[config.mk]
export PLATFORM = asap7
export DESIGN_NAME = strobe_rx
export DESIGN_NICKNAME = d
export VERILOG_FILES = /design/src/rtl/strobe_rx_sync_ff.sv /design/src/rtl/strobe_rx.sv
export SDC_FILE = /design/constraint.sdc
export NUM_CORES = 1
export LEC_CHECK = 0
export BUFFER_PORTS_ARGS = -buffer_cell BUFx2_ASAP7_75t_R
export CELL_PAD_IN_SITES_DETAIL_PLACEMENT = 1
export CELL_PAD_IN_SITES_GLOBAL_PLACEMENT = 1
export CORE_AREA = 1 1 10.1 9.4
export CORNER = BC
export CTS_CLUSTER_DIAMETER = 25
export CTS_CLUSTER_SIZE = 20
export DETAILED_ROUTE_END_ITERATION = 8
export DIE_AREA = 0 0 11.1 10.4
export PLACE_DENSITY_LB_ADDON = 0.1
export SETUP_SLACK_MARGIN = 50.0
export SLEW_MARGIN = 20
export SYNTH_ARGS = -nofsm -noshare
export SYNTH_HDL_FRONTEND = slang
export SYNTH_HIERARCHICAL = 1
export SYNTH_MINIMUM_KEEP_SIZE = 0
export SYNTH_SLANG_ARGS = --single-unit
[constraint.sdc]
# times in ps, capacitances in fF
create_clock -name clk -period 150 [get_ports clk]
set_clock_uncertainty 5 [all_clocks]
set_input_delay 7.5 -clock clk [delete_from_list [all_inputs] [get_ports clk]]
set_output_delay 7.5 -clock clk [all_outputs]
set_load 10 [all_outputs]
[src/rtl/strobe_rx_sync_ff.sv]
// Multi-stage single-bit synchronizer for toggle crossings; DELAY clk edges of latency.
// No backpressure: it samples every edge, and all stages reset to 0.
module sync_ff #(
  parameter int DELAY = 2
) (
  input  logic clk,
  input  logic reset_n,
  input  logic d,
  output logic q
);

  logic [DELAY-1:0] sync_q;
  logic [DELAY-1:0] sync_d;

  // Pure shift chain: nothing may sit between stages, or metastability filtering is lost.
  always_comb begin
    sync_d = {sync_q[DELAY-2:0], d};
  end

  always_ff @(posedge clk or negedge reset_n) begin
    if (!reset_n) begin
      sync_q <= '0;
    end else begin
      sync_q <= sync_d;
    end
  end

  assign q = sync_q[DELAY-1];

endmodule

[src/rtl/strobe_rx.sv]
// Toggle-handshake receiver: word visible and ack flipped DELAY+1 edges after req flips.
// A full 2-entry buffer withholds the ack, which stalls the remote sender.
module strobe_rx #(
  parameter int WIDTH = 8,
  parameter int DELAY = 2
) (
  input  logic             clk,
  input  logic             reset_n,
  input  logic             req_toggle_in,
  input  logic [WIDTH-1:0] data_in,
  output logic             ack_toggle_out,
  output logic [WIDTH-1:0] data_out,
  output logic             valid_out,
  input  logic             ready_in,
  output logic [1:0]       count
);

  logic             req_s;
  logic             pending;
  logic             pop;
  logic             push;

  logic             ack_q,   ack_d;
  logic [1:0]       count_q, count_d;
  logic [WIDTH-1:0] ent0_q,  ent0_d;
  logic [WIDTH-1:0] ent1_q,  ent1_d;

  sync_ff #(.DELAY(DELAY)) u_req_sync (
    .clk     (clk),
    .reset_n (reset_n),
    .d       (req_toggle_in),
    .q       (req_s)
  );

  assign valid_out = (count_q != 2'd0);
  assign pending   = req_s ^ ack_q;
  assign pop       = valid_out & ready_in;
  assign push      = pending & ((count_q < 2'd2) | pop);

  always_comb begin
    ack_d   = ack_q;
    count_d = count_q;
    ent0_d  = ent0_q;
    ent1_d  = ent1_q;

    if (pop && (count_q == 2'd2)) begin
      ent0_d = ent1_q;
    end

    // The tail slot depends on occupancy and on whether the head leaves this edge.
    if (push) begin
      ack_d = ~ack_q;
      unique case (count_q)
        2'd0: ent0_d = data_in;
        2'd1: begin
          if (pop) begin
            ent0_d = data_in;
          end else begin
            ent1_d = data_in;
          end
        end
        default: ent1_d = data_in;
      endcase
    end

    if (push && !pop) begin
      count_d = count_q + 2'd1;
    end else if (pop && !push) begin
      count_d = count_q - 2'd1;
    end
  end

  always_ff @(posedge clk or negedge reset_n) begin
    if (!reset_n) begin
      ack_q   <= 1'b0;
      count_q <= 2'd0;
      ent0_q  <= '0;
      ent1_q  <= '0;
    end else begin
      ack_q   <= ack_d;
      count_q <= count_d;
      ent0_q  <= ent0_d;
      ent1_q  <= ent1_d;
    end
  end

  assign ack_toggle_out = ack_q;
  assign data_out       = ent0_q;
  assign count          = count_q;

endmodule

==> results.md, run 1 <==
- CP Launch Type: flop
- Yosys reg bits: 21
- Critical path arrival: 184 ps
- Detailed Place HPWL: 307.3 um
- Yosys top cell area share: 44.57%
- First-pass GRT wire length: 697 um
- Largest cells by area after synthesis: DFFASRHQNx1 45%, AO211x2 10%, AOI211x1 7.8%
- Total GRT Usage: 4.814%
- Total die area: 115.4 sq um
- Pre-CTS setup slack: -20.64 ps
- RSZ-0062 raised after global routing: yes
- FFs w/ async S/R, synth: 100.0%
- Final ANT Viol Nets: 0
- Synth cell count leaders: 21 x DFFASRHQNx1, 19 x INVx1, 11 x AO21x1
- Seq/Total Area, Yosys: 44.57%
- H-Tree Depth: 1
- Clk Latency, worst-skew pair: 35 ps
- Min cycle time layout: 166.3 ps
- Routability cong.: 0.5217
- M3 wire len: 208 um
- Pin count of the biggest net entering global routing: 22
- Final Core Density: 38.35%
- Leakage: 14.61 nW
- NumNets Final: 224
- DR vias: 1385
- Top-count cell post-synth: DFFASRHQNx1
- Final WS setup: -16.34 ps
- WL M2: 184 um
- Site Rows: 30
- Crit Path Class: flop to flop
- Total grt overflow: 0
- Fmax: 6012 MHz
- Tot Pwr: 1.715 mW
- Fraction of layout instances using a drive strength above 1: 55.92%
- IO Count: 24
- Num CTS Buffers: 3
- Crit. End Element: flop
- Unique masters post-synth: 26
- Pre-antenna DRT Iters: 2
- Residual DRC: 0
- Tcrit/Tclk final: 110.9%
- Worst Path Required: 167 ps
- Die span in x: 11.10 um
- Worst Path Max Fanout: 6
- Final WL: 427 um
- Synth warn: 33
- CTS Root Cell: BUFx2
- Max-cap violations: 0
- Iter 0 DRT Violations: 8
- Largest area contributor in the synthesized netlist: DFFASRHQNx1
- Syn avg cell area: 0.1567 sq um
- Maximum VDD drop: 8.020 mV
- Count of buffers from port buffering: 23
- Failing checks: setup timing
- Area grow syn2layout: 57.80%
- Tightest Hold Check Type: primary input to flop
- Mapped Area: 17.86 sq um
- Fillers: 454
- Starting Density: 24.30%
- Final Max Slew Viols: 0
- Status: complete, but fails checks
- Clock transition at path regs: 28 ps
- M4 Routed Length: 22 um
- Antenna cell count: 0
- Vias in the first global route: 1451
- Total clock sinks: 21
- Die Span Y: 10.40 um
- Highest metal used: M5
- Vias per cell: 5.111
- Ys flop type: DFFASRHQNx1
- Slew @ Worst Pin: 69.06 ps
- CTS tree: built
- Final Hold Violating Endpoints: 0
- Mapped Cells: 114
- Clock Path Buffers: 2
- Cell Pwr Density: 60840 nW/um^2
- Max transition margin: 78.42%
- Core Region: 73.48 sq um
- Wire length per cell: 1.576 um
- Number of setup violations in the final report: 20
==> per-layer routing <==
layer / vias up / global-route usage (%)
M1: 558 / -
M6: 0 / 0
M3: 44 / 9.500
M4: 11 / 1.953
M5: 0 / 1.118
M2: 772 / 10.88
M7: - / 0
==> power by group <==
group          total (mW)  switching (mW)  leakage (nW)  internal [mW]
Sequential          0.425          0.0668          2.53          0.358
Combinational        1.19           0.574          11.9          0.614
Clock               0.102          0.0664         0.174         0.0358
Total                1.71           0.707          14.6           1.01
==> path summary, 6_finish.rpt <==
kind | from | end | slack, ps | depth (start not counted)
min in group asynchronous | reset_n | ent1_q[0] | 7 | 4
min | data_in[4] | ent1_q[4] | 0.6 | 4
min reg2reg | u_req_sync/sync_q[0] | u_req_sync/sync_q[1] | 30 | 1
max reg2reg | ack_toggle_out | count[0] | -16 | 5
max | ack_toggle_out | count[0] | -16 | 5
max in group asynchronous | reset_n | ent1_q[1] | 115 | 4
==> area by class of cell <==
| class | count | area [sq um] | area share, % |
|---|---|---|---|
| timing repair buffer | 83 | 8.369 | 29.69 |
| sequential | 21 | 7.961 | 28.25 |
| multi-input combinational | 60 | 7.815 | 27.73 |
| tap | 60 | 1.750 | 6.208 |
| inverter | 22 | 1.079 | 3.828 |
| tie | 21 | 0.9185 | 3.259 |
| clock buffer | 4 | 0.2916 | 1.035 |
==> state kept, by name, summed over array words and instances (netlist names) <==
name               flops
data_out               8
ent1_q                 8
count                  2
u_req_sync/sync_q      2
ack_toggle_out         1
==> critical path, cell delays in order (launching register included) <==
cell and delay [ps]:
DFFASRHQNx1 55, XOR2x2 34, BUFx6f 19, NAND2x2 8
AND3x1 19, AO21x1 13
==> placed cells by master, fill, tap and decap left out, types with 3 or more instances in the layout <==
master / instances
DFFASRHQNx1: 21
BUFx3: 23
OR3x1: 3
AOI211x1: 8
TIEHIx1: 21
BUFx2: 40
INVx1: 18
AO21x1: 11
AND4x1: 6
NAND2x2: 3
AO211x2: 8
BUFx6f: 22
OA21x2: 9
==> per-stage QoR <==
stage / cells / instance area, sq um / hold slack (ps) / setup TNS (ps)
final: 271 / 28.18 / 0.6041 / -243.9
after global routing: 271 / 28.18 / 0.08953 / -338.6
after CTS: 268 / 27.82 / 0.2749 / -239.1
after detailed placement: 226 / 23.15 / 3.610 / -243.5
after global placement: 226 / 23.15 / 3.759 / -239.8
after floorplan: 133 / 18.82 / -14.40 / -315.5
==> timing repair <==
item | CTS | global route
pin swaps | 8 | 4
endpoints found under the setup margin | 31 | 31
gates resized for setup | 42 | 3
setup buffers | 14 | 2
hold buffers | 24 | 0
hold endpoints to repair | 38 | 0
gates cloned | 0 | 1
==> kinds of logic after synthesis <==
logic type	share of synthesized area, %
AO/OA/AOI/OAI	31.27
buffers and inverters	11.84
flip-flops	44.57
AND/OR/NAND/NOR	9.959
XOR/XNOR	1.878
other	0.4898
(Power assumes the default switching activity.)
==> run 2, diff against run 1 <==
clock period = 164 ps   (was 150 ps; I/O delays follow)
==> run 2 against run 1 <==
  * The flow still finishes with violations (setup timing)
  * Fmax rose by 0.47%
  * Clock-buffer cell count did not move
  * Routed wire length fell by 0.23%
  * Non-clock buffer count fell by 1
  * Critical path depth did not move
  * Sequential share of layout area rose by 0.36 points
  * Total power fell by 11%
  * First-iteration DRC count rose to 2.8 times the previous value
  * Global-route usage barely moved
  * Die area did not move
  * Critical endpoint is now data_out[3]
  * Largest cell class unchanged
==> results.md, run 2 (synthesis results as in run 1) <==
- NumNets Final: 223
- Die Span Y: 10.40 um
- Hold depth: 4
- Num CTS Buffers: 3
- Total grt overflow: 0
- Slew @ Worst Pin: 69.29 ps
- Clock Path Buffers: 2
- Final Hold Violating Endpoints: 0
- Worst Path Max Fanout: 9
- Worst setup path end: data_out[3]
- Crit Path Class: flop to flop
- Wire length per cell: 1.578 um
- Final WL: 426 um
- Total die area: 115.4 sq um
- Final hold slack: 1.572 ps
- Area grow syn2layout: 55.84%
- Routability cong.: 0.5074
- Tightest Hold Check Type: primary input to flop
- Setup slack, reg-to-reg: -2 ps
- Leakage: 14.16 nW
- CP Launch Type: flop
- Fraction of layout instances using a drive strength above 1: 55.71%
- Tcrit/Tclk final: 101.0%
- CTS Root Cell: BUFx2
- Final std cells w/o fill: 270
- Max-cap violations: 0
- Vias per cell: 5.189
- Die span in x: 11.10 um
- Worst Path Required: 183 ps
- Worst r2r dst: data_out[3]
- Total clock sinks: 21
- Final setup TNS: -4.935 ps
- Status: complete, but fails checks
- Starting Density: 24.30%
- Worst Setup SP: ack_toggle_out
- R2r worst-path depth: 5
- Final Max Slew Viols: 0
- Cell Pwr Density: 55050 nW/um^2
- Clk Latency, worst-skew pair: 35 ps
- Pre-antenna DRT Iters: 2
- Pin count of the biggest net entering global routing: 22
- CTS tree: built
- Final ANT Viol Nets: 0
- Core Region: 73.48 sq um
- DR vias: 1401
- Critical path arrival: 184 ps
- Crit. End Element: flop
- Failing checks: setup timing
- Max transition margin: 78.35%
- Iter 0 DRT Violations: 22
- Final Core Density: 37.88%
- Reg2reg start: ack_toggle_out
- Fmax: 6040 MHz
- Clock transition at path regs: 28 ps
- Vias in the first global route: 1499
- Site Rows: 30
- Total GRT Usage: 4.775%
- Number of setup violations in the final report: 4
- Pre-CTS setup slack: -0.6738 ps
- Most common cell after layout, fill and taps aside: BUFx2
- Count of buffers from port buffering: 23
- Placed Cells: 225
- Residual DRC: 0
- IO Count: 24
- Most frequent cells in the layout: 43 x BUFx2, 21 x DFFASRHQNx1, 21 x TIEHIx1, 21 x BUFx6f, 21 x BUFx3
- Final WS setup: -1.561 ps
- Maximum VDD drop: 8.666 mV
- Min cycle time layout: 165.6 ps
- Detailed Place HPWL: 298.4 um
- Antenna cell count: 0
- H-Tree Depth: 1
- First-pass GRT wire length: 694 um
- RSZ-0062 raised after global routing: yes
run 2: worst min-delay path by stage:
stage | from | end
detailed placement | req_toggle_in | u_req_sync/sync_q[0]
global route | data_in[2] | ent1_q[2]
global placement | req_toggle_in | u_req_sync/sync_q[0]
floorplan | reset_n | ack_toggle_out
finish | data_in[2] | ent1_q[2]
CTS | data_in[6] | ent1_q[6]
run 2: final cells by class:
class | instances | area, sq um
Tap cell | 60 | 1.750
Inverter | 22 | 1.094
Timing Repair Buffer | 82 | 8.004
Sequential cell | 21 | 7.961
Fill cell | 462 | 45.65
Clock buffer | 4 | 0.2916
Multi-Input combinational cell | 60 | 7.815
Tie cell | 21 | 0.9185
run 2: repair_timing:
item	in CTS	in global routing
setup endpoints to repair	31	31
resized for setup	42	3
gates cloned	1	0
hold buffers	24	3
pin swaps	6	1
setup buffers	11	2
hold endpoints to repair	39	3
run 2: critical path: stages (launching register included):
cell and delay (ps):
DFFASRHQNx1 54, XNOR2x1 21, OA211x2 30, BUFx6f 17, AOI211x1 12, AO21x1 13
run 2: where the power goes:
part	switching (mW)	internal, mW
Sequential	0.0587	0.328
Combinational	0.519	0.532
Clock	0.0622	0.0328
run 2: stage by stage:
| step | area [sq um] | power (mW) |
|---|---|---|
| finish | 27.83 | 1.532 |
| global route | 27.83 | 1.589 |
| CTS | 27.26 | 1.513 |
| detailed placement | 23.01 | 1.203 |
| global placement | 23.01 | 1.200 |
| floorplan | 18.82 | 1.025 |
run 2: per-layer routing:
| layer | global-route usage (%) | wire length, um | up-vias |
|---|---|---|---|
| M1 | - | - | 556 |
| M2 | 10.16 | 174 | 791 |
| M3 | 9.872 | 214 | 41 |
| M4 | 1.534 | 23 | 13 |
| M5 | 1.623 | 13 | 0 |
| M6 | 0 | 0 | 0 |
| M7 | 0 | 0 | - |
==> run 3, diff against run 2 <==
--- a/config.mk
+++ b/config.mk
@@ -6,13 +6,14 @@
 export NUM_CORES = 1
 export LEC_CHECK = 0
+export ABC_AREA = 1
 export BUFFER_PORTS_ARGS = -buffer_cell BUFx2_ASAP7_75t_R
 export CELL_PAD_IN_SITES_DETAIL_PLACEMENT = 1
 export CELL_PAD_IN_SITES_GLOBAL_PLACEMENT = 1
-export CORE_AREA = 1 1 10.1 9.4
+export CORE_AREA = 1 1 10.3 9.6
 export CORNER = BC
 export CTS_CLUSTER_DIAMETER = 25
 export CTS_CLUSTER_SIZE = 20
 export DETAILED_ROUTE_END_ITERATION = 8
-export DIE_AREA = 0 0 11.1 10.4
+export DIE_AREA = 0 0 11.3 10.6
 export PLACE_DENSITY_LB_ADDON = 0.1
 export SETUP_SLACK_MARGIN = 50.0
--- a/constraint.sdc
+++ b/constraint.sdc
@@ -4,3 +4,3 @@
 set_input_delay 8.2 -clock clk [delete_from_list [all_inputs] [get_ports clk]]
 set_output_delay 8.2 -clock clk [all_outputs]
-set_load 10 [all_outputs]
+set_load 0.5 [all_outputs]
==> run 3 against run 2 <==
  * The flow now finishes without violations
  * Utilization down 1.2 points
  * Synthesized cell count up 19%
  * Worst hold slack improved by 0.52 ps
  * Total power decreased by 12%
  * Synthesized area grew 5.6%
  * Final cell count grew 10%
  * Sequential power fell by 8.8%
  * Die area is 3.8% higher
  * Fmax grew 4.3%
  * First-iteration DRC count is 73% lower
  * Critical path type unchanged
  * Critical endpoint is now data_out[1]
  * Largest cell class is now multi-input combinational cells
==> results.md, run 3 <==
- Status: completed
- Yosys top cell area share: 42.19%
- Tcrit/Tclk final: 96.82%
- Final Max Slew Viols: 0
- RSZ-0062 raised after global routing: yes
- Maximum VDD drop: 6.816 mV
- Grt M3 use: 9.158%
- NumNets Final: 249
- Slew @ Worst Pin: 72.18 ps
- Num CTS Buffers: 3
- Critical path arrival: 176 ps
- First-pass GRT wire length: 644 um
- Leakage: 14.66 nW
- Wire length per cell: 1.279 um
- Fmax: 6298 MHz
- Final hold slack: 2.088 ps
- Min cycle time layout: 158.8 ps
- Crit. End Element: flop
- Iter 0 DRT Violations: 6
- Most frequent cells in the layout: 40 x BUFx2, 38 x BUFx3, 25 x NAND2x1
- Tot Pwr: 1.355 mW
- CTS Root Cell: BUFx2
- Site Rows: 31
- Unique masters post-synth: 20
- Setup slack, reg-to-reg: 5 ps
- Pin count of the biggest net entering global routing: 22
- Delay-heaviest family, CP: flip-flops
- Crit-path slowest cell: DFFASRHQNx1
- Final setup TNS: 0 ps
- Syn avg cell area: 0.1387 sq um
- Vias in the first global route: 1427
- Yosys reg bits: 21
- Worst Setup SP: u_req_sync/sync_q[1]
- CP Launch Type: flop
- Total grt overflow: 0
- Clock Path Buffers: 2
- Clock transition at path regs: 27 ps
- H-Tree Depth: 1
- Mapped Cells: 136
- Crit Path Class: flop to flop
- Number of setup violations in the final report: 0
- Clk Latency, worst-skew pair: 35 ps
- Grt M2 use: 8.869%
- Area grow syn2layout: 50.38%
- Worst setup path end: data_out[1]
- Final Hold Violating Endpoints: 0
- Largest area contributor in the synthesized netlist: DFFASRHQNx1
- Final std cells w/o fill: 298
- Die Span Y: 10.60 um
- Total clock sinks: 21
- Largest cells by area after synthesis: DFFASRHQNx1 42%, NAND2x1 12%, NAND3x1 6.8%
- CTS tree: built
- Critical path cell sequence: INVx3 -> XNOR2x2 -> AOI21x1 -> BUFx6f -> NAND2x1 -> NAND2x1
- Most used cell, CP: NAND2x1
- Busiest layer in global routing: M3
- Worst path bufs/invs: 2
- Fraction of layout instances using a drive strength above 1: 46.19%
- Core Region: 77.29 sq um
- Mapped Area: 18.87 sq um
- Placed Cells: 248
- FFs w/ async S/R, synth: 100.0%
- DR vias: 1362
- M4 Routed Length: 17 um
- IO Count: 24
- CP max stage delay: 50 ps
- Max transition margin: 77.44%
- Total die area: 119.8 sq um
- Ys flop type: DFFASRHQNx1
- Detailed Place HPWL: 277.3 um
- Final WS setup: 5.223 ps
- Most common cell after layout, fill and taps aside: BUFx2
- Synth warn: 33
- Grt M4 use: 1.301%
- Vias per cell: 4.570
- Worst Path Max Fanout: 8
- Tightest Hold Check Type: primary input to flop
- Number of cells on the critical path: 6
- Cell Pwr Density: 47750 nW/um^2
- Top-count cell post-synth: INVx1
- Count of buffers from port buffering: 23
- Routability cong.: 0.4843
- Worst Path Required: 182 ps
- Worst r2r dst: data_out[1]
- Final ANT Viol Nets: 0
- Final WL: 381 um
- R2r worst-path depth: 6
- Seq/Total Area, Yosys: 42.19%
- Synth cell count leaders: 29 x INVx1, 26 x NAND2x1, 21 x DFFASRHQNx1
- Residual DRC: 0
- Max-cap violations: 0
- M3 wire len: 198 um
- Total GRT Usage: 4.324%
- Pre-antenna DRT Iters: 2
- Starting Density: 24.41%
- Pre-CTS setup slack: 0.3928 ps
- WL M2: 149 um
- Reg2reg start: u_req_sync/sync_q[1]
- Antenna cell count: 0
- Die span in x: 11.30 um
## run 3: changes by cell type in the layout (fill, tap and decap cells not counted), sizes merged, moves of 3 or more
cell,previous run,this run
NOR2,1,11
AND2,1,8
NOR3,0,8
BUF,86,83
INV,22,32
OAI21,0,9
AND4,8,0
AO211,8,0
OR3,3,0
AOI211,8,0
OA21,9,0
NAND2,3,28
AO21,13,0
NAND3,0,8
## run 3: where the power goes
part           leakage (nW)  total [mW]  switching (mW)  internal [mW]
Combinational          12.1       0.910           0.461          0.449
Clock                 0.174      0.0931          0.0603         0.0327
Sequential             2.42       0.352          0.0362          0.316
## run 3: routing by layer
metal | vias up | part of all wire [%]
M5 | 0 | 4.2
M6 | 0 | 0
M4 | 19 | 4.5
M1 | 579 | -
M3 | 37 | 52
M2 | 727 | 39
M7 | - | 0
## run 3: cell type report
type / count / area, sq um
sequential: 21 / 7.961
tie: 21 / 0.9185
fill: 505 / 48.92
multi-input combinational: 79 / 9.083
clock buffer: 4 / 0.2916
timing repair buffer: 79 / 6.678
inverter: 32 / 1.633
tap: 62 / 1.808
## run 3: cells by family (layout without fill, tap and decap cells)
logic type / Yosys count / after routing / share of synthesized area (%)
AOI/OAI and AO/OA: 12 / 12 / 7.496
xor gates and xnor gates: 4 / 4 / 3.400
buffers and inverters: 35 / 115 / 10.90
DFF: 21 / 21 / 42.19
other: 2 / 21 / 0.4637
and+or+nand+nor: 62 / 63 / 35.55
## run 3: worst reg2reg max path, stage delays in order, from the launching register on
cell and delay, ps:
DFFASRHQNx1 50, INVx3 9, XNOR2x2 34, AOI21x1 13, BUFx6f 18, NAND2x1 10, NAND2x1 8
## run 3: per-stage QoR
step	area (sq um)	utilization, %
4_1_cts	27.77	35.94
6_report	28.37	36.71
5_1_grt	28.37	36.71
3_3_place_gp	23.94	30.98
2_1_floorplan	19.76	-
3_5_place_dp	23.94	30.98
## run 3: timing repair
action / 4_1_cts / 5_1_grt
setup buffers: 14 / 6
resized for setup: 21 / 0
endpoints found under the setup margin: 31 / 31
hold buffers: 24 / 1
cloned: 1 / 0
hold endpoints to repair: 39 / 1
pin swaps: 8 / 6
## run 3: worst min-delay path by stage
stage | depth (start not counted) | end | from | slack, ps
after floorplan | 0 | ack_toggle_out | reset_n | -14
after global placement | 1 | u_req_sync/sync_q[0] | req_toggle_in | 4
after detailed placement | 1 | u_req_sync/sync_q[0] | req_toggle_in | 5
after CTS | 5 | ent1_q[1] | data_in[1] | 1
after global routing | 5 | ent1_q[5] | data_in[5] | 0.2
final | 5 | ent1_q[5] | data_in[5] | 2
